==> src/rtl/fifo_shift_buffer.sv <==
// ============================================================================
// fifo_shift_buffer : edge-triggered shift-register FIFO with occupancy/error flags
// Optional macro FIFO_STICKY_ERR_EN : overflow/underflow latch until rst
// Rev 1.0
// ============================================================================
`default_nettype none

module fifo_shift_buffer #(
  parameter int DATA_WIDTH = 8,
  parameter int PTR_WIDTH  = 2
) (
  input  logic                  clk,
  input  logic                  rst,
  input  logic                  trig_write,
  input  logic                  trig_read,
  input  logic [DATA_WIDTH-1:0] data_in,
  output logic [DATA_WIDTH-1:0] data_out,
  output logic [PTR_WIDTH:0]    count,
  output logic                  full,
  output logic                  empty,
  output logic                  overflow,
  output logic                  underflow
);

  localparam int                 DEPTH     = 2 ** PTR_WIDTH;
  localparam logic [PTR_WIDTH:0] DEPTH_CNT = (PTR_WIDTH + 1)'(DEPTH);
  localparam logic [PTR_WIDTH:0] CNT_ONE   = (PTR_WIDTH + 1)'(1);

  logic                  wr_hist_q, rd_hist_q;
  logic [DATA_WIDTH-1:0] mem_q [DEPTH];
  logic [PTR_WIDTH:0]    count_q, count_d;
  logic                  ovf_q, ovf_d, udf_q, udf_d;

  logic wr_ev, rd_ev, push_ok, pop_ok, ovf_evt, udf_evt;

  assign wr_ev = trig_write & ~wr_hist_q;
  assign rd_ev = trig_read  & ~rd_hist_q;

  assign full  = (count_q == DEPTH_CNT);
  assign empty = (count_q == '0);

  // A simultaneous read frees the oldest slot, so a push into a full store is legal then.
  assign push_ok = wr_ev & (~full | rd_ev);
  assign pop_ok  = rd_ev & ~empty;
  assign ovf_evt = wr_ev & full & ~rd_ev;
  assign udf_evt = rd_ev & empty;

  always_comb begin
    count_d = count_q;
    if (push_ok && !pop_ok)
      count_d = count_q + CNT_ONE;
    else if (!push_ok && pop_ok)
      count_d = count_q - CNT_ONE;
  end

  always_comb begin
    ovf_d = ovf_evt;
    udf_d = udf_evt;
`ifdef FIFO_STICKY_ERR_EN
    ovf_d = ovf_q | ovf_evt;
    udf_d = udf_q | udf_evt;
`endif
  end

  always_ff @(posedge clk or posedge rst) begin
    if (rst) begin
      // History preset high so a strobe held through reset is not seen as an edge.
      wr_hist_q <= 1'b1;
      rd_hist_q <= 1'b1;
      count_q   <= '0;
      ovf_q     <= 1'b0;
      udf_q     <= 1'b0;
      for (int i = 0; i < DEPTH; i++)
        mem_q[i] <= '0;
    end else begin
      wr_hist_q <= trig_write;
      rd_hist_q <= trig_read;
      count_q   <= count_d;
      ovf_q     <= ovf_d;
      udf_q     <= udf_d;
      if (push_ok) begin
        for (int i = DEPTH - 1; i > 0; i--)
          mem_q[i] <= mem_q[i-1];
        mem_q[0] <= data_in;
      end
    end
  end

  // Oldest word lives at mem_q[count-1]; pops only shrink count.
  always_comb begin
    data_out = '0;
    for (int i = 0; i < DEPTH; i++)
      if (count_q == (PTR_WIDTH + 1)'(i + 1))
        data_out = mem_q[i];
  end

  assign count     = count_q;
  assign overflow  = ovf_q;
  assign underflow = udf_q;

endmodule

`default_nettype wire

==> config.mk <==
export PLATFORM = ihp-sg13g2
export DESIGN_NAME = fifo_shift_buffer
export DESIGN_NICKNAME = d
export VERILOG_FILES = /design/src/rtl/fifo_shift_buffer.sv
export SDC_FILE = /design/constraint.sdc
export NUM_CORES = 1
export LEC_CHECK = 0
export BUFFER_PORTS_ARGS = -buffer_cell sg13g2_buf_4
export CAP_MARGIN = 40
export CELL_PAD_IN_SITES_DETAIL_PLACEMENT = 1
export CELL_PAD_IN_SITES_GLOBAL_PLACEMENT = 2
export CORE_ASPECT_RATIO = 0.5
export CORE_MARGIN = 22
export CORE_UTILIZATION = 30
export DETAILED_ROUTE_END_ITERATION = 10
export PLACE_DENSITY = 0.69
export SLEW_MARGIN = 20
export SYNTH_ARGS = -nofsm -noshare
export SYNTH_HDL_FRONTEND = slang
export SYNTH_SLANG_ARGS = --single-unit
==> constraint.sdc <==
create_clock -name clk -period 1.3 [get_ports clk]
set_clock_uncertainty 0.1 [all_clocks]
set_input_delay 0.26 -clock clk [delete_from_list [all_inputs] [get_ports clk]]
set_output_delay 0.26 -clock clk [all_outputs]
set_load 0.005 [all_outputs]
==> ihp-sg13g2_excerpts/config.mk <==
# Excerpt of ihp-sg13g2/config.mk
# The design's config.mk overrides what is set with ?=.
export DONT_USE_CELLS += \
sg13g2_lgcp_1 \
sg13g2_sighold \
sg13g2_slgcp_1 \
sg13g2_dfrbp_2
export IO_PLACER_V ?= Metal2
export IO_PLACER_H ?= Metal3
export MIN_ROUTING_LAYER    ?= Metal2
export MAX_ROUTING_LAYER    ?= Metal5
==> ihp-sg13g2_excerpts/tech.lef <==
# Excerpt of ihp-sg13g2/lef/sg13g2_tech.lef
LAYER Metal1
  TYPE ROUTING ;
  DIRECTION HORIZONTAL ;
  PITCH 0.42 ;
  WIDTH 0.16 ;
END Metal1
LAYER Metal2
  TYPE ROUTING ;
  DIRECTION VERTICAL ;
  PITCH 0.48 ;
  WIDTH 0.20 ;
END Metal2
LAYER Metal3
  TYPE ROUTING ;
  DIRECTION HORIZONTAL ;
  PITCH 0.42 ;
  WIDTH 0.20 ;
END Metal3
LAYER Metal4
  TYPE ROUTING ;
  DIRECTION VERTICAL ;
  PITCH 0.48 ;
  WIDTH 0.20 ;
END Metal4
LAYER Metal5
  TYPE ROUTING ;
  DIRECTION HORIZONTAL ;
  PITCH 0.42 ;
  WIDTH 0.20 ;
END Metal5
# Excerpt of ihp-sg13g2/lef/sg13g2_stdcell.lef
SITE CoreSite
  CLASS CORE ;
  SIZE 0.48 BY 3.78 ;
END CoreSite
==> ihp-sg13g2_excerpts/setRC.tcl <==
# Excerpt of ihp-sg13g2/setRC.tcl
# kohm/um and pF/um, for estimates until the routed wires are extracted.
set_layer_rc -layer Metal2 -resistance 2.53519E-03 -capacitance 1.69121E-04
set_layer_rc -layer Metal3 -resistance 1.54329E-03 -capacitance 1.82832E-04
set_layer_rc -layer Metal4 -resistance 6.31424E-04 -capacitance 1.66454E-04
set_layer_rc -layer Metal5 -resistance 6.84051E-04 -capacitance 8.57431E-05
set_wire_rc -signal -resistance 2.07259E-03 -capacitance 1.73072E-04
set_wire_rc -clock -resistance 2.48603E-03 -capacitance 1.44812E-04
==> ihp-sg13g2_excerpts/cells.lib <==
/* Excerpt of the cell library that the flow read, with its values unchanged. Cells: for some kinds
   of gate, the type with the most instances after synthesis of run 1. It also covers part of the
   worst setup path after synthesis of run 1. Delay tables are given for some arcs of that path, cut
   to the rows and columns near its slews and loads. Of an arc's conditions, only those that set its
   delay on the path are kept. The other tables are samples, cut to their first index points.
   Everything else is left out. */
/* ihp-sg13g2/lib/sg13g2_stdcell_typ_1p20V_25C.lib */
library (sg13g2_stdcell_typ_1p20V_25C) {
  delay_model : table_lookup;
  capacitive_load_unit (1,pf);
  leakage_power_unit : "1pW";
  time_unit : "1ns";
  voltage_unit : "1V";
  nom_temperature : 25;
  nom_voltage : 1.2;
  operating_conditions (sg13g2_stdcell_typ_1p20V_25C) {
    process : 1;
    temperature : 25;
    voltage : 1.2;
  }
  power_lut_template (POWER_7x7ds1) {
    variable_1 : input_transition_time;
    variable_2 : total_output_net_capacitance;
  }
  lu_table_template (TIMING_DELAY_7x7ds1) {
    variable_1 : input_net_transition;
    variable_2 : total_output_net_capacitance;
  }
  power_lut_template (passive_POWER_7x1ds1) {
    variable_1 : input_transition_time;
  }
  cell (sg13g2_buf_16) {
    area : 45.36;
    pin (X) {
      direction : "output";
      function : "A";
      max_capacitance : 4.8;
      timing () {
        related_pin : "A";
        timing_sense : positive_unate;
        timing_type : combinational;
        cell_rise (TIMING_DELAY_7x7ds1) {
          index_1 ("0.0186, 0.0966");
          index_2 ("0.001, 0.3744, 0.624");
          values ( \
            "0.0559696, 0.129942, 0.174003", \
            "0.09361, 0.168776, 0.212744" \
          );
        }
      }
    }
    pin (A) {
      direction : "input";
      capacitance : 0.0170499;
      rise_capacitance : 0.0173358;
      fall_capacitance : 0.016764;
    }
  }
  cell (sg13g2_dfrbpq_1) {
    area : 48.9888;
    cell_leakage_power : 510.516;
    pin (Q) {
      direction : "output";
      function : "IQ";
      max_capacitance : 0.3;
      timing () {
        related_pin : "CLK";
        timing_sense : non_unate;
        timing_type : rising_edge;
        cell_fall (TIMING_DELAY_7x7ds1) {
          index_1 ("0.0186, 0.0966, 0.174");
          index_2 ("0.001, 0.0234");
          values ( \
            "0.154285, 0.209118", \
            "0.191894, 0.246853", \
            "0.217177, 0.272107" \
          );
        }
      }
    }
    pin (CLK) {
      direction : "input";
      capacitance : 0.00276968;
      rise_capacitance : 0.00296935;
      fall_capacitance : 0.00253673;
      internal_power () {
        rise_power (passive_POWER_7x1ds1) {
          index_1 ("0.0186, 0.0966, 0.174");
          values ( \
            "0.0110468, 0.0106605, 0.0106869" \
          );
        }
      }
    }
    pin (D) {
      direction : "input";
      capacitance : 0.00141962;
      rise_capacitance : 0.00140953;
      fall_capacitance : 0.00142972;
    }
    pin (RESET_B) {
      direction : "input";
      capacitance : 0.00508666;
      rise_capacitance : 0.00509659;
      fall_capacitance : 0.00507838;
    }
    ff (IQ,IQN) {
      clear : "RESET_B'";
      clocked_on : "CLK";
      next_state : "D";
    }
  }
  cell (sg13g2_inv_4) {
    area : 10.8864;
    pin (Y) {
      direction : "output";
      function : "!(A)";
      max_capacitance : 1.2;
      timing () {
        related_pin : "A";
        timing_sense : negative_unate;
        timing_type : combinational;
        cell_rise (TIMING_DELAY_7x7ds1) {
          index_1 ("0.0186, 0.0966, 0.174");
          index_2 ("0.001, 0.0936");
          values ( \
            "0.01671, 0.0844096", \
            "0.031066, 0.126824", \
            "0.0379709, 0.16034" \
          );
        }
      }
    }
    pin (A) {
      direction : "input";
      capacitance : 0.0112211;
      rise_capacitance : 0.0114223;
      fall_capacitance : 0.0110198;
    }
  }
  cell (sg13g2_mux2_1) {
    area : 18.144;
    cell_leakage_power : 246.339;
    pin (X) {
      direction : "output";
      function : "(!S*A0)+(S*A1)";
      max_capacitance : 0.3;
      timing () {
        related_pin : "S";
        timing_sense : negative_unate;
        timing_type : combinational;
        when : "(A0 * !A1)";
        cell_fall (TIMING_DELAY_7x7ds1) {
          index_1 ("0.0186, 0.0966, 0.174");
          index_2 ("0.001, 0.0234");
          values ( \
            "0.138607, 0.204684", \
            "0.171992, 0.237997", \
            "0.193266, 0.259153" \
          );
        }
      }
      internal_power () {
        related_pin : "S";
        rise_power (POWER_7x7ds1) {
          index_1 ("0.0186, 0.0966");
          index_2 ("0.001, 0.0234, 0.039");
          values ( \
            "0.00907677, 0.00945737, 0.00948487", \
            "0.00898543, 0.00934673, 0.00940513" \
          );
        }
      }
    }
    pin (A0) {
      direction : "input";
      capacitance : 0.00278055;
      rise_capacitance : 0.00282301;
      fall_capacitance : 0.00273808;
    }
    pin (A1) {
      direction : "input";
      capacitance : 0.00288461;
      rise_capacitance : 0.0029269;
      fall_capacitance : 0.00284232;
    }
    pin (S) {
      direction : "input";
      capacitance : 0.00505031;
      rise_capacitance : 0.00509659;
      fall_capacitance : 0.00500403;
    }
  }
  cell (sg13g2_nand3_1) {
    area : 9.072;
    pin (Y) {
      direction : "output";
      function : "!(A*B*C)";
      max_capacitance : 0.3;
      timing () {
        related_pin : "B";
        timing_sense : negative_unate;
        timing_type : combinational;
        cell_fall (TIMING_DELAY_7x7ds1) {
          index_1 ("0.0186, 0.0966");
          index_2 ("0.001, 0.0234");
          values ( \
            "0.0533148, 0.188643", \
            "0.0793009, 0.223065" \
          );
        }
      }
    }
    pin (A) {
      direction : "input";
      capacitance : 0.00287977;
      rise_capacitance : 0.00291574;
      fall_capacitance : 0.0028438;
    }
    pin (B) {
      direction : "input";
      capacitance : 0.00300949;
      rise_capacitance : 0.00311491;
      fall_capacitance : 0.00290407;
    }
    pin (C) {
      direction : "input";
      capacitance : 0.00297917;
      rise_capacitance : 0.00310025;
      fall_capacitance : 0.00285809;
    }
  }
  cell (sg13g2_o21ai_1) {
    area : 9.072;
    cell_leakage_power : 126.64;
    pin (Y) {
      direction : "output";
      function : "!((A1+A2)*B1)";
      max_capacitance : 0.3;
      timing () {
        related_pin : "A1";
        timing_sense : negative_unate;
        timing_type : combinational;
        cell_rise (TIMING_DELAY_7x7ds1) {
          index_1 ("0.0186, 0.0966, 0.174");
          index_2 ("0.001, 0.0234");
          values ( \
            "0.0668415, 0.223627", \
            "0.0953483, 0.256032", \
            "0.113884, 0.283765" \
          );
        }
      }
    }
    pin (A1) {
      direction : "input";
      capacitance : 0.00337155;
      rise_capacitance : 0.00346418;
      fall_capacitance : 0.00327892;
    }
    pin (A2) {
      direction : "input";
      capacitance : 0.0033406;
      rise_capacitance : 0.00352754;
      fall_capacitance : 0.00315366;
    }
    pin (B1) {
      direction : "input";
      capacitance : 0.00320963;
      rise_capacitance : 0.00329962;
      fall_capacitance : 0.00311964;
    }
  }
}
======== Yosys cells after proc, flatten, opt, wreduce, memory -nomap -nowiden ========
Index checks and enable logic that the tools add are counted.
word-level totals
  word-level logic and storage cells ...... 40
  flip-flop bits (word level) ............. 39
  input bits .............................. 12
  output and inout bits ................... 15
operators by class
  eq/ne operators ......................... 4
  add/sub/neg operators ................... 2
  muxes and demuxes ....................... 6
  reduce and logical (&&, ||, !) cells .... 6
  bitwise operators ....................... 13
operator list
  cell                                               count
  2-to-1 mux 8 bit                                   4
  AND 1 bit                                          7
  == test 3 x 2 -> 1 bit (second input constant)     2
  2-to-1 mux 3 bit                                   2
  inverter 1 bit                                     5
  adder 3 x 1 -> 3 bit (second input constant)       1
  == test 3 x 1 -> 1 bit (second input constant)     1
  == test 3 bit (second input constant)              1
  zero test 3 bit                                    1
  subtractor 3 x 1 -> 3 bit (second input constant)  1
  logical AND 1 bit                                  2
  zero test 1 bit                                    2
  nonzero test 2 bit                                 1
  OR 1 bit                                           1

======== Depth between registers and ports, before layout ========
Gate-level depths: netlist of run 1.
  word-level depth ........................ 8
  gate-level depth with buffers ........... 7
  mapped depth without buffers ............ 4

======== Least setup slack after synthesis of run 1 ========
OpenSTA, ideal clock, no wires.
  path type ............................... reg2reg
  from .................................... register count_q[1] (netlist: count[1])
  to ...................................... register mem_q[17] (netlist bit)
  data required time ...................... 1.078 ns
  setup time .............................. 0.122 ns
  slack ................................... 0.162 ns
  buffers on the path ..................... 3
  period minus slack after synthesis ...... 1.138 ns
  arrival ................................. 0.917 ns
  cell stages (with the launch flop) ...... 8
  cell sequence ........................... dfrbpq_1 buf_16 inv_4 nand3_1 o21ai_1 buf_8 buf_16 mux2_1
on the way
  word-level cells in the longest chain between the ends .. 4
ends and longest elaborated chain
  element                          line  text
  from (decl)                      31    logic [PTR_WIDTH:0] count_q, count_d;
  from (signal assigned)           78    count_q <= count_d;
  == test 3 bit                    39    assign full = (count_q == DEPTH_CNT);
  inverter 1 bit                   43    assign push_ok = wr_ev & (~full | rd_ev);
  OR 1 bit                         43
  AND 1 bit                        43
  to (signal, indexed assignment)  83    mem_q[i] <= mem_q[i-1];
  to (decl)                        30    logic [DATA_WIDTH-1:0] mem_q [DEPTH];
Every way passes these cells.
A chain may end at the register's enable or synchronous reset.

======== Worst setup path after layout of run 1 ========
  from .................................... register count_q[0] (netlist: count[0])
  to ...................................... output port data_out[0]
on the way
  word-level cells in the longest chain between the ends .. 5
ends and longest elaborated chain
  element                        line  text
  == test 3 x 1 -> 1 bit         93    if (count_q == (PTR_WIDTH + 1)'(i + 1))
  2-to-1 mux 8 bit (3 in a row)  93
  2-to-1 mux 8 bit *             93
  to (decl)                      17    output logic [DATA_WIDTH-1:0] data_out,
Mark *: on every way between the ends. The rest lies on a longest branch, timed or not.

======== The excerpt's cells in the synthesized netlist of run 1 ========
cells by type
  cell              count  area of all instances (sq um)
  mux2_1            40     725.8
  dfrbpq_1          39     1910.6
  o21ai_1           13     117.9
  buf_16            4      181.4
  nand3_1           3      27.2
  inv_4             2      21.8
  other types (16)  50     480.5
  all cells         151    3465.2

======== Worst setup path after synthesis of run 1, arc by arc ========
OpenSTA, ideal clock, no wires.
launch
  path type ............................... reg2reg
  launch clock arrival .................... 0.0000 ns
arc by arc
  cell      arc       transitions   slew at the input (ns)  fanout  load capacitance (pF)  cell delay (ns)  arrival at the output (ns)
  dfrbpq_1  CLK -> Q  rise -> fall  0.0000                  2       0.0218                 0.1961           0.1961
  buf_16    A -> X    fall -> fall  0.0740                  10      0.0459                 0.0975           0.2937
  inv_4     A -> Y    fall -> rise  0.0263                  1       0.0031                 0.0197           0.3134
  nand3_1   B -> Y    rise -> fall  0.0126                  3       0.0092                 0.1004           0.4138
  o21ai_1   A1 -> Y   fall -> rise  0.0990                  1       0.0087                 0.1513           0.5651
  buf_8     A -> X    rise -> rise  0.1258                  5       0.0622                 0.1275           0.6926
  buf_16    A -> X    rise -> rise  0.0480                  10      0.0510                 0.0801           0.7727
  mux2_1    S -> X    rise -> fall  0.0279                  1       0.0014                 0.1438           0.9165
at the end point
  arrival ................................. 0.9165 ns
  data required time ...................... 1.0782 ns
  slack ................................... 0.1617 ns

==> results.yml, run 1 <==
status:
  result_of_the_run: "finished clean"
clock_tree:
  max-clock-path-buffers: 2
  cts_root_buffer: "sg13g2_buf_8"
  cts_inserted_buffers: 9
  postCtsHoldBufs: 0
  clock_slew_at_reported_path_ffs_ns: 0.03
  numClockSinks: 39
  clk-insertion-delay-late_ns: 0.17
  cts_tree: "done"
  number_of_h_tree_levels: 3
final_layout:
  design.final.nets: 228
  area.growth.synth_to_final_pct: 21.5
  final_area_um2: 4210
  post_route_cells_drive_above_1_share_pct: 28.4
  num_antenna_cells: 0
  most_frequent_cells_in_the_layout: "40 x sg13g2_mux2_1, 36 x sg13g2_dfrbpq_1, 30 x sg13g2_buf_4, 22 x sg13g2_buf_1, 14 x sg13g2_buf_8"
  mostFrequentLayoutCell: "sg13g2_mux2_1"
  post-route-util_pct: 38.7
  finish.cell_count_without_fillers: 215
logic_synthesis:
  postSynthAreaPerCell_um2: 23.0
  synth_largest_area_cell: "sg13g2_dfrbpq_1"
  post_synth_instance_area_um2: 3470
  syn_inst: 151
  fraction_of_the_yosys_area_taken_by_sequential_cells_pct: 55.1
  yosys-top-cells-area: "sg13g2_dfrbpq_1 55%, sg13g2_mux2_1 21%, sg13g2_buf_16 5.2%"
  count_of_distinct_cell_types_in_the_synthesized_netlist: 22
  area_share_of_the_largest_cell_type_after_synthesis_pct: 55.1
  ys.warnings.count: 1
  synthesis.nets: 163
  synth-seq-cells: 39
grt:
  maximum_number_of_pins_on_one_net_before_global_route_repair: 9
  grt_pass1_wl_um: 9750
  grt_antenna_before_repair: 0
  grt_pass1_vias: 1482
  gr-total-overflow: 0
  global_route.usage.total_pct: 3.73
floorplanning:
  num_io_pins: 27
  chipHeight_um: 120
  die-width_um: 196
  initial_utilization_pct: 31.8
  floorplan_core_area_um2: 10900
  fp-row-count: 19
  die_area_um2: 23500
  tap_cells: 0
route:
  detail_route.wl_per_cell_um: 27.9
  via_count: 1275
  post-route-drc-count: 0
  drt_pre_antenna_iters: 4
  post_drt_via_cell_ratio: 5.93
  dr.first_iter.drc_count: 29
  detail_route.wirelength_um: 5990
  final_ant_viol_nets: 0
power:
  switching_power_uw: 963
  power.share.switching_pct: 22.1
  vdd_drop_max_mv: 14.5
  p_comb_share_pct: 28.4
  pwr-share-seq_pct: 52.8
  internal_power_uw: 3400
  total_power_density_per_cell_area_nw_per_um2: 1040
  post-layout-total-power_uw: 4370
  leak_uw: 0.434
  p_clk_share_pct: 18.8
sta:
  final_max_slew_viol_count: 0
  setup_slack_ns: 0.0317
  fanout_violations: 0
  grt_setup_unrepaired: "true"
  tightest_slew_ns: 0.170
  timing.final.hold_violations: 0
  period_needed_ns: 1.27
  maxClockFrequency_mhz: 788
  max-slew-margin-rel_pct: 93.2
  final-setup-viol-count: 0
  min_period_over_period_pct: 97.6
setup_path:
  worst_setup_path_end_kind: "output pin"
  flop2flop_setup_slack_ns: 0.09
  register_to_register_path_depth: 7
  arrival_ns: 0.91
  timing.setup.critical_path_class: "reg -> out"
  crit_start: "count[0]$_DFFE_PP0P_"
  cp.required_ns: 0.94
  timing.critical_path.fanout_max: 8
  category_of_the_worst_setup_path_launch_point: "register"
  endpoint: "data_out[0]"
  reg2reg_from: "count[0]$_DFFE_PP0P_"
  timing.rr.end: "mem_q[29]$_DFFE_PP0P_"
place:
  place.gp.congestion: 0.480
  port_buffer_cells: 26
  post-place-cells: 196
  dpl-instance-area_um2: 3820
  dpl_worst_slack_ns: 0.0260
  dpl.hpwl_um: 4540
job:
  max-cap-violations: 0
worst_hold_path:
  hold_path_class: "in -> reg"
==> power groups by stage <==
| stage | Clock [uW] | Combinational, uW | Sequential, uW |
|---|---|---|---|
| after floorplan | 0 | 764 | 2260 |
| after global placement | 0 | 1110 | 2320 |
| after detailed placement | 0 | 1120 | 2330 |
| after CTS | 840 | 1250 | 2320 |
| after global routing | 886 | 1360 | 2340 |
| final | 820 | 1240 | 2310 |
==> synth_stat cells <==
| master | count |
|---|---|
| sg13g2_buf_8 | 3 |
| sg13g2_and2_1 | 2 |
| sg13g2_or3_1 | 1 |
| sg13g2_a221oi_1 | 1 |
| sg13g2_a21oi_1 | 3 |
| sg13g2_nor3_1 | 2 |
| sg13g2_o21ai_1 | 13 |
| sg13g2_a22oi_1 | 8 |
| sg13g2_inv_1 | 5 |
| sg13g2_mux2_1 | 40 |
| sg13g2_nand3_1 | 3 |
| sg13g2_buf_16 | 4 |
| sg13g2_xor2_1 | 1 |
| sg13g2_buf_1 | 2 |
| sg13g2_nand2_1 | 11 |
| sg13g2_dfrbpq_1 | 39 |
| sg13g2_or2_1 | 1 |
| sg13g2_nor2_1 | 3 |
| sg13g2_nand4_1 | 1 |
| sg13g2_nor2b_1 | 5 |
| sg13g2_inv_4 | 2 |
| sg13g2_buf_2 | 1 |
==> timing repair <==
| item | in CTS | in global routing |
|---|---|---|
| endpoints found under the setup margin | 8 | 39 |
| resized for setup | 11 | 9 |
| pin swaps | 1 | 7 |
| setup buffers | 6 | 3 |
==> cell type report <==
cell class	instances	area, um2
fill	724	6680
sequential	39	1920
multi-input combinational	95	1250
timing repair buffer	64	777
clock buffer	9	212
inverter	7	49.0
clock inverter	1	5.44
==> registers in the layout, indices dropped and copies added (netlist names) <==
register	flops
count	3
wr_hist_q	1
underflow	1
mem_q	32
overflow	1
rd_hist_q	1
==> worst min path at each step <==
stage	cells past startpoint	end	slack (ns)	start
CTS	2	wr_hist_q$_DFF_PP1_	0.10	trig_write
finish	2	wr_hist_q$_DFF_PP1_	0.11	trig_write
floorplan	1	mem_q[0]$_DFFE_PP0P_	0.20	mem_q[0]$_DFFE_PP0P_
global route	2	wr_hist_q$_DFF_PP1_	0.10	trig_write
global placement	1	mem_q[7]$_DFFE_PP0P_	0.21	mem_q[7]$_DFFE_PP0P_
detailed placement	1	mem_q[2]$_DFFE_PP0P_	0.21	mem_q[2]$_DFFE_PP0P_
==> logic make-up (layout without fill, tap and decap cells) <==
kind of cell | after synthesis | count (layout) | synth area share [%]
flops | 39 | 39 | 55.1
buf+inv | 17 | 81 | 9.37
xor+xnor | 1 | 1 | 0.419
simple gates | 29 | 29 | 7.02
compound gates | 25 | 25 | 7.11
mux | 40 | 40 | 20.9
==> layer usage <==
layer | part of all wire [%] | routed length [um] | track usage, % | vias up
Metal1 | - | - | - | 696
Metal2 | 54 | 3220 | 9.13 | 575
Metal3 | 46 | 2750 | 6.18 | 4
Metal4 | 0.38 | 23 | 0 | 0
Metal5 | 0 | 0 | 0 | -
==> critical path, stage by stage, from the launching register on <==
cell	delay (ns)
sg13g2_dfrbpq_2	0.20
sg13g2_buf_2	0.15
sg13g2_mux2_1	0.19
sg13g2_nand2_1	0.04
sg13g2_o21ai_1	0.07
sg13g2_buf_4	0.09
==> stage by stage <==
step / hold slack, ns / setup TNS (ns)
finish: 0.113 / 0
global route: 0.101 / -0.169
CTS: 0.103 / 0
detailed placement: 0.211 / 0
global placement: 0.211 / 0
floorplan: 0.200 / 0
(Power assumes the default switching activity.)
==> inputs of run 2 (changes only) <==
--- a/config.mk
+++ b/config.mk
@@ -5,15 +5,16 @@
 export SDC_FILE = /design/constraint.sdc
 export NUM_CORES = 1
 export LEC_CHECK = 0
+export ABC_AREA = 1
 export BUFFER_PORTS_ARGS = -buffer_cell sg13g2_buf_4
 export CAP_MARGIN = 40
 export CELL_PAD_IN_SITES_DETAIL_PLACEMENT = 1
 export CELL_PAD_IN_SITES_GLOBAL_PLACEMENT = 2
 export CORE_ASPECT_RATIO = 0.5
 export CORE_MARGIN = 22
-export CORE_UTILIZATION = 30
+export CORE_UTILIZATION = 28
 export DETAILED_ROUTE_END_ITERATION = 10
-export PLACE_DENSITY = 0.69
+export PLACE_DENSITY = 0.67
 export SLEW_MARGIN = 20
 export SYNTH_ARGS = -nofsm -noshare
 export SYNTH_HDL_FRONTEND = slang
==> run 2 against run 1 <==
Count of clock-buffer cells in the layout unchanged. Register-to-register slack about the same. Largest cell class unchanged. Sequential share of layout area increased by 2.3 points. Die area decreased by 1.1%. Final cell count decreased by 4.7%. Combinational power about the same. Via count decreased by 4.0%. Critical path type unchanged. Final area decreased by 4.8%. Clock power about the same. Area after synthesis decreased by 8.1%. Global-route usage decreased by 0.091 points. Synthesized cell count decreased by 1.3%.
==> results.yml, run 2 <==
status:
  result_of_the_run: "finished clean"
place:
  place.gp.congestion: 0.479
  port_buffer_cells: 26
  dpl_worst_slack_ns: 0.0560
  dpl.hpwl_um: 4250
power:
  total_power_density_per_cell_area_nw_per_um2: 1140
  post-layout-total-power_uw: 4570
  vdd_drop_max_mv: 4.19
  leak_uw: 0.439
sta:
  final-setup-viol-count: 0
  fanout_violations: 0
  grt_setup_unrepaired: "true"
  maxClockFrequency_mhz: 779
  max-slew-margin-rel_pct: 90.8
  timing.final.hold_violations: 0
  setup_slack_ns: 0.0165
  period_needed_ns: 1.28
  tightest_slew_ns: 0.232
  final_max_slew_viol_count: 0
  min_period_over_period_pct: 98.7
logic_synthesis:
  ys.warnings.count: 1
  synth.cells.most_frequent: "39 x sg13g2_dfrbpq_1, 30 x sg13g2_mux2_1, 27 x sg13g2_nand2_1"
  synth_ff_type: "sg13g2_dfrbpq_1"
  fraction_of_the_yosys_area_taken_by_sequential_cells_pct: 60.0
  synth-seq-cells: 39
  count_of_distinct_cell_types_in_the_synthesized_netlist: 16
  most_numerous_cell_in_the_yosys_netlist: "sg13g2_dfrbpq_1"
  synth_largest_area_cell: "sg13g2_dfrbpq_1"
  syn_inst: 149
  synthesis.nets: 161
  post_synth_instance_area_um2: 3180
  area_share_of_the_largest_cell_type_after_synthesis_pct: 60.0
  yosys-top-cells-area: "sg13g2_dfrbpq_1 60%, sg13g2_mux2_1 17%, sg13g2_nand2_1 6.2%"
  postSynthAreaPerCell_um2: 21.4
final_layout:
  max_flop_register: "mem_q"
  post_route_cells_drive_above_1_share_pct: 29.8
  design.final.nets: 218
  area.growth.synth_to_final_pct: 25.9
  max_ffs_per_register: 32
  mostFrequentLayoutCell: "sg13g2_dfrbpq_1"
  post-route-util_pct: 37.0
  most_frequent_cells_in_the_layout: "36 x sg13g2_dfrbpq_1, 30 x sg13g2_mux2_1, 29 x sg13g2_buf_4, 24 x sg13g2_nand2_1"
  num_antenna_cells: 0
setup_path:
  reg2reg_from: "count[0]$_DFFE_PP0P_"
  timing.rr.end: "mem_q[9]$_DFFE_PP0P_"
  category_of_the_worst_setup_path_launch_point: "register"
  biggest_cell_delay_along_the_critical_path_ns: 0.22
  cpLargestDelayFamily: "simple AND/OR/NAND/NOR gates"
  critPathBufInv: 2
  crit_path_cell_trace: "nor3_2 > buf_8 > a22oi_1 > nand2_1 > buf_4"
  flop2flop_setup_slack_ns: 0.09
  arrival_ns: 0.92
  timing.critical_path.fanout_max: 8
  cp.required_ns: 0.94
  timing.setup.critical_path_class: "reg -> out"
  register_to_register_path_depth: 6
  cpMaxStageDelayCell: "sg13g2_dfrbpq_2"
  worst_setup_path_end_kind: "output pin"
floorplanning:
  fp-row-count: 19
  tap_cells: 0
  die_area_um2: 23300
  initial_utilization_pct: 29.4
  chipHeight_um: 119
  die-width_um: 195
  num_io_pins: 27
  floorplan_core_area_um2: 10800
grt:
  global_route.usage.total_pct: 3.64
  grtUsagemetal4_pct: 0
  grt_pass1_vias: 1424
  gr-total-overflow: 0
  maximum_number_of_pins_on_one_net_before_global_route_repair: 9
  use_metal2_pct: 9.70
  global_route.usage.metal3_pct: 5.45
  grt_busiest_layer: "Metal2"
  grt_antenna_before_repair: 0
  grt_pass1_wl_um: 9440
route:
  via_count: 1224
  detail_route.wl_per_cell_um: 28.1
  drt_pre_antenna_iters: 4
  post_drt_via_cell_ratio: 5.97
  detail_route.wirelength_um: 5760
  dr.first_iter.drc_count: 51
  post-route-drc-count: 0
  final_ant_viol_nets: 0
clock_tree:
  number_of_h_tree_levels: 3
  cts_root_buffer: "sg13g2_buf_8"
  postCtsHoldBufs: 0
  clk-insertion-delay-late_ns: 0.17
  max-clock-path-buffers: 2
  numClockSinks: 39
  cts_tree: "done"
  cts_inserted_buffers: 9
  clock_slew_at_reported_path_ffs_ns: 0.03
worst_hold_path:
  hold_path_class: "in -> reg"
  hold_path_depth: 2
  worst_hold_startpoint: "trig_read"
  hold-path-endpoint: "rd_hist_q$_DFF_PP1_"
job:
  max-cap-violations: 0
-- run 2: cell count changes in the layout (fill, tap and decap cells not counted), moves of 4 or more --
| cell | previous run | this run |
|---|---|---|
| sg13g2_nand3_1 | 3 | 8 |
| sg13g2_nor2b_2 | 4 | 0 |
| sg13g2_o21ai_1 | 13 | 6 |
| sg13g2_mux2_1 | 40 | 30 |
| sg13g2_nand2_2 | 0 | 5 |
| sg13g2_buf_2 | 7 | 2 |
| sg13g2_nand2_1 | 11 | 24 |
| sg13g2_buf_1 | 22 | 14 |
-- run 2: through the flow --
stage | instances | hold slack [ns] | setup TNS [ns] | instance area [um2]
6_report | 205 | 0.114 | 0 | 4010
5_1_grt | 205 | 0.103 | -0.330 | 4010
4_1_cts | 205 | 0.106 | 0 | 3970
3_5_place_dp | 194 | 0.201 | 0 | 3690
3_3_place_gp | 194 | 0.194 | 0 | 3690
2_1_floorplan | 149 | 0.177 | 0 | 3180
-- run 2: layout make-up --
cell class,count,area (um2)
flip-flops and latches,39,1920
clock inverters,1,5.44
multi-input cells,95,1150
clock buffers,9,212
repair buffers,50,659
fillers,729,6820
inverters,11,68.9
-- run 2: worst max-delay path by stage --
stage	from	to	slack [ns]	cells past startpoint
6_report	count[0]$_DFFE_PP0P_	data_out[5]	0.02	5
5_1_grt	count[0]$_DFFE_PP0P_	data_out[3]	-0.05	5
4_1_cts	count[2]$_DFFE_PP0P_	data_out[2]	0.0008	6
3_5_place_dp	trig_read	mem_q[12]$_DFFE_PP0P_	0.06	7
3_3_place_gp	trig_read	mem_q[20]$_DFFE_PP0P_	0.05	7
2_1_floorplan	rst	count[0]$_DFFE_PP0P_	0.05	1
-- run 2: what timing repair did --
item | in CTS | in global routing
pin swaps | 1 | 5
resized for setup | 11 | 9
setup buffers | 2 | 0
hold endpoints to repair | 0 | 0
endpoints found under the setup margin | 8 | 10
-- run 2: where the power goes --
part	switching [uW]	internal (uW)
Combinational	494	750
Sequential	238	2270
Clock	312	510
-- run 2: worst reg2reg max path: stages, from the launching register on --
cell and delay, ns:
sg13g2_dfrbpq_2 0.22, sg13g2_nor3_2 0.18, sg13g2_nand2_2 0.09, sg13g2_nand2_2 0.05
sg13g2_buf_2 0.12, sg13g2_buf_4 0.15, sg13g2_mux2_1 0.17
-- run 2: kinds of logic after synthesis --
logic type | Yosys count | synth area share (%)
AO/OA/AOI/OAI | 17 | 5.46
buffers and inverters | 15 | 5.01
AND/OR/NAND/NOR | 47 | 12.0
flip-flops | 39 | 60.0
XOR/XNOR | 1 | 0.456
multiplexers | 30 | 17.1
-- run 2: metal layers --
| metal | vias to the layer above | share of wire, % | wire length (um) |
|---|---|---|---|
| Metal4 | 0 | 0.45 | 26 |
| Metal1 | 661 | - | - |
| Metal5 | - | 0 | 0 |
| Metal3 | 6 | 42 | 2440 |
| Metal2 | 557 | 57 | 3290 |
==> inputs of run 3 (changes only) <==
--- a/config.mk
+++ b/config.mk
@@ -8,13 +8,11 @@
 export ABC_AREA = 1
 export BUFFER_PORTS_ARGS = -buffer_cell sg13g2_buf_4
 export CAP_MARGIN = 40
-export CELL_PAD_IN_SITES_DETAIL_PLACEMENT = 1
-export CELL_PAD_IN_SITES_GLOBAL_PLACEMENT = 2
 export CORE_ASPECT_RATIO = 0.5
 export CORE_MARGIN = 22
 export CORE_UTILIZATION = 28
 export DETAILED_ROUTE_END_ITERATION = 10
-export PLACE_DENSITY = 0.67
+export PLACE_DENSITY = 0.52
 export SLEW_MARGIN = 20
 export SYNTH_ARGS = -nofsm -noshare
 export SYNTH_HDL_FRONTEND = slang
==> run 3 against run 2 <==
Register-to-register slack worse by 0.03 ns. Fmax is 2.0% higher. Clock power fell by 2%. Sequential share of layout area decreased by 0.26 points. Via count shrank 4.7%. First-iteration DRC count decreased by 7.8%. Die area stayed put. Combinational power barely moved. Non-clock buffer count is 1 lower. Sequential power barely moved. Flip-flop and latch count is the same. Global-route usage fell by 0.31 points.
==> results.yml, run 3 (synthesized netlist as in run 2, its figures left out) <==
power:
  pwr-share-seq_pct: 55.1
  internal_power_uw: 3520
  vdd_drop_max_mv: 9.87
  power.share.switching_pct: 22.3
  leak_uw: 0.455
  p_comb_share_pct: 27.0
  switching_power_uw: 1010
  p_clk_share_pct: 17.8
  total_power_density_per_cell_area_nw_per_um2: 1120
setup_path:
  register_to_register_path_depth: 8
  arrival_ns: 0.90
  timing.critical_path.fanout_max: 8
  cp.required_ns: 0.94
  worst_setup_path_end_kind: "output pin"
  flop2flop_setup_slack_ns: 0.06
  category_of_the_worst_setup_path_launch_point: "register"
  timing.setup.critical_path_class: "reg -> out"
place:
  dpl-instance-area_um2: 3690
  port_buffer_cells: 26
  dpl_worst_slack_ns: 0.0390
  dpl.hpwl_um: 4030
  place.gp.congestion: 0.471
grt:
  grt_pass1_wl_um: 8440
  global_route.usage.total_pct: 3.33
  maximum_number_of_pins_on_one_net_before_global_route_repair: 9
  grt_pass1_vias: 1322
  gr-total-overflow: 0
  grt_antenna_before_repair: 0
floorplanning:
  chipHeight_um: 119
  die-width_um: 195
  floorplan_core_area_um2: 10800
  fp-row-count: 19
  initial_utilization_pct: 29.4
  tap_cells: 0
  die_area_um2: 23300
  num_io_pins: 27
sta:
  fin_hold_ws_ns: 0.112
  final-setup-viol-count: 0
  min_period_over_period_pct: 96.8
  fanout_violations: 0
  setup_slack_ns: 0.0411
  final_max_slew_viol_count: 0
  timing.final.hold_violations: 0
  period_needed_ns: 1.26
  tightest_slew_ns: 0.216
  maxClockFrequency_mhz: 794
  max-slew-margin-rel_pct: 91.4
  grt_setup_unrepaired: "true"
  fin_tns_setup_ns: 0
clock_tree:
  cts_inserted_buffers: 9
  max-clock-path-buffers: 2
  clk-insertion-delay-late_ns: 0.17
  postCtsHoldBufs: 0
  cts_tree: "done"
  number_of_h_tree_levels: 3
  numClockSinks: 39
  clock_slew_at_reported_path_ffs_ns: 0.03
  cts_root_buffer: "sg13g2_buf_8"
route:
  via_count: 1166
  drt_pre_antenna_iters: 4
  detail_route.wirelength_um: 5350
  post_drt_via_cell_ratio: 5.72
  final_ant_viol_nets: 0
  detail_route.wl_per_cell_um: 26.2
  wl_metal3_um: 2400
  post-route-drc-count: 0
  metal2_length_um: 2900
  dr.first_iter.drc_count: 47
  metal4RoutedLength_um: 42
worst_hold_path:
  hold_path_depth: 2
  hold_path_class: "in -> reg"
final_layout:
  area.growth.synth_to_final_pct: 26.6
  final_area_um2: 4030
  most_frequent_cells_in_the_layout: "36 x sg13g2_dfrbpq_1, 30 x sg13g2_mux2_1, 29 x sg13g2_buf_4, 26 x sg13g2_nand2_1, 16 x sg13g2_buf_8"
  post_route_cells_drive_above_1_share_pct: 30.9
  max_ffs_per_register: 32
  design.final.nets: 217
  num_antenna_cells: 0
  max_flop_register: "mem_q"
  mostFrequentLayoutCell: "sg13g2_dfrbpq_1"
status:
  result_of_the_run: "finished clean"
job:
  max-cap-violations: 0
run 3: timing repair:
action | CTS | global route
pin swaps | 2 | 3
setup buffers | 4 | 1
endpoints found under the setup margin | 8 | 18
gates resized for setup | 11 | 6
run 3: worst max-delay path, stage by stage (launching register included):
cell and delay [ns]:
sg13g2_dfrbpq_2 0.23, sg13g2_inv_4 0.04, sg13g2_nor3_2 0.12, sg13g2_buf_8 0.12
sg13g2_a22oi_1 0.07, sg13g2_nand3_1 0.06, sg13g2_buf_4 0.09
run 3: final timing paths:
check / from / end
max in group asynchronous: rst / overflow$_DFF_PP0_
worst max-delay path: count[2]$_DFFE_PP0P_ / data_out[6]
min in group asynchronous: rst / mem_q[6]$_DFFE_PP0P_
worst max register to register: count[2]$_DFFE_PP0P_ / mem_q[11]$_DFFE_PP0P_
worst min register to register: mem_q[22]$_DFFE_PP0P_ / mem_q[22]$_DFFE_PP0P_
worst min-delay path: trig_write / wr_hist_q$_DFF_PP1_
run 3: area by class of cell:
| cell class | count | area (um2) |
|---|---|---|
| clock buffers | 9 | 212 |
| clock inverters | 1 | 5.44 |
| fillers | 675 | 6790 |
| inverters | 11 | 67.1 |
| multi-input cells | 95 | 1140 |
| flip-flops and latches | 39 | 1920 |
| repair buffers | 49 | 689 |
run 3: power by group through the flow:
| stage | clock, uW | sequential [uW] | combinational (uW) |
|---|---|---|---|
| after floorplan | 0 | 2430 | 638 |
| final | 808 | 2500 | 1220 |
| after global routing | 871 | 2540 | 1360 |
| after detailed placement | 0 | 2500 | 1140 |
| after global placement | 0 | 2490 | 1130 |
| after CTS | 831 | 2490 | 1230 |
run 3: per-stage QoR:
stage / instances / util [%] / total power [uW]
6_report: 204 / 37.2 / 4530
5_1_grt: 204 / 37.2 / 4770
4_1_cts: 203 / 36.9 / 4550
3_5_place_dp: 189 / 34.1 / 3630
3_3_place_gp: 189 / 34.1 / 3620
2_1_floorplan: 149 / - / 3070
run 3: routing by layer:
metal	vias up	share of wire [%]	GRT usage, %
Metal1	658	-	-
Metal2	500	54	8.10
Metal3	8	45	5.57
Metal4	0	0.79	0
Metal5	-	0	0
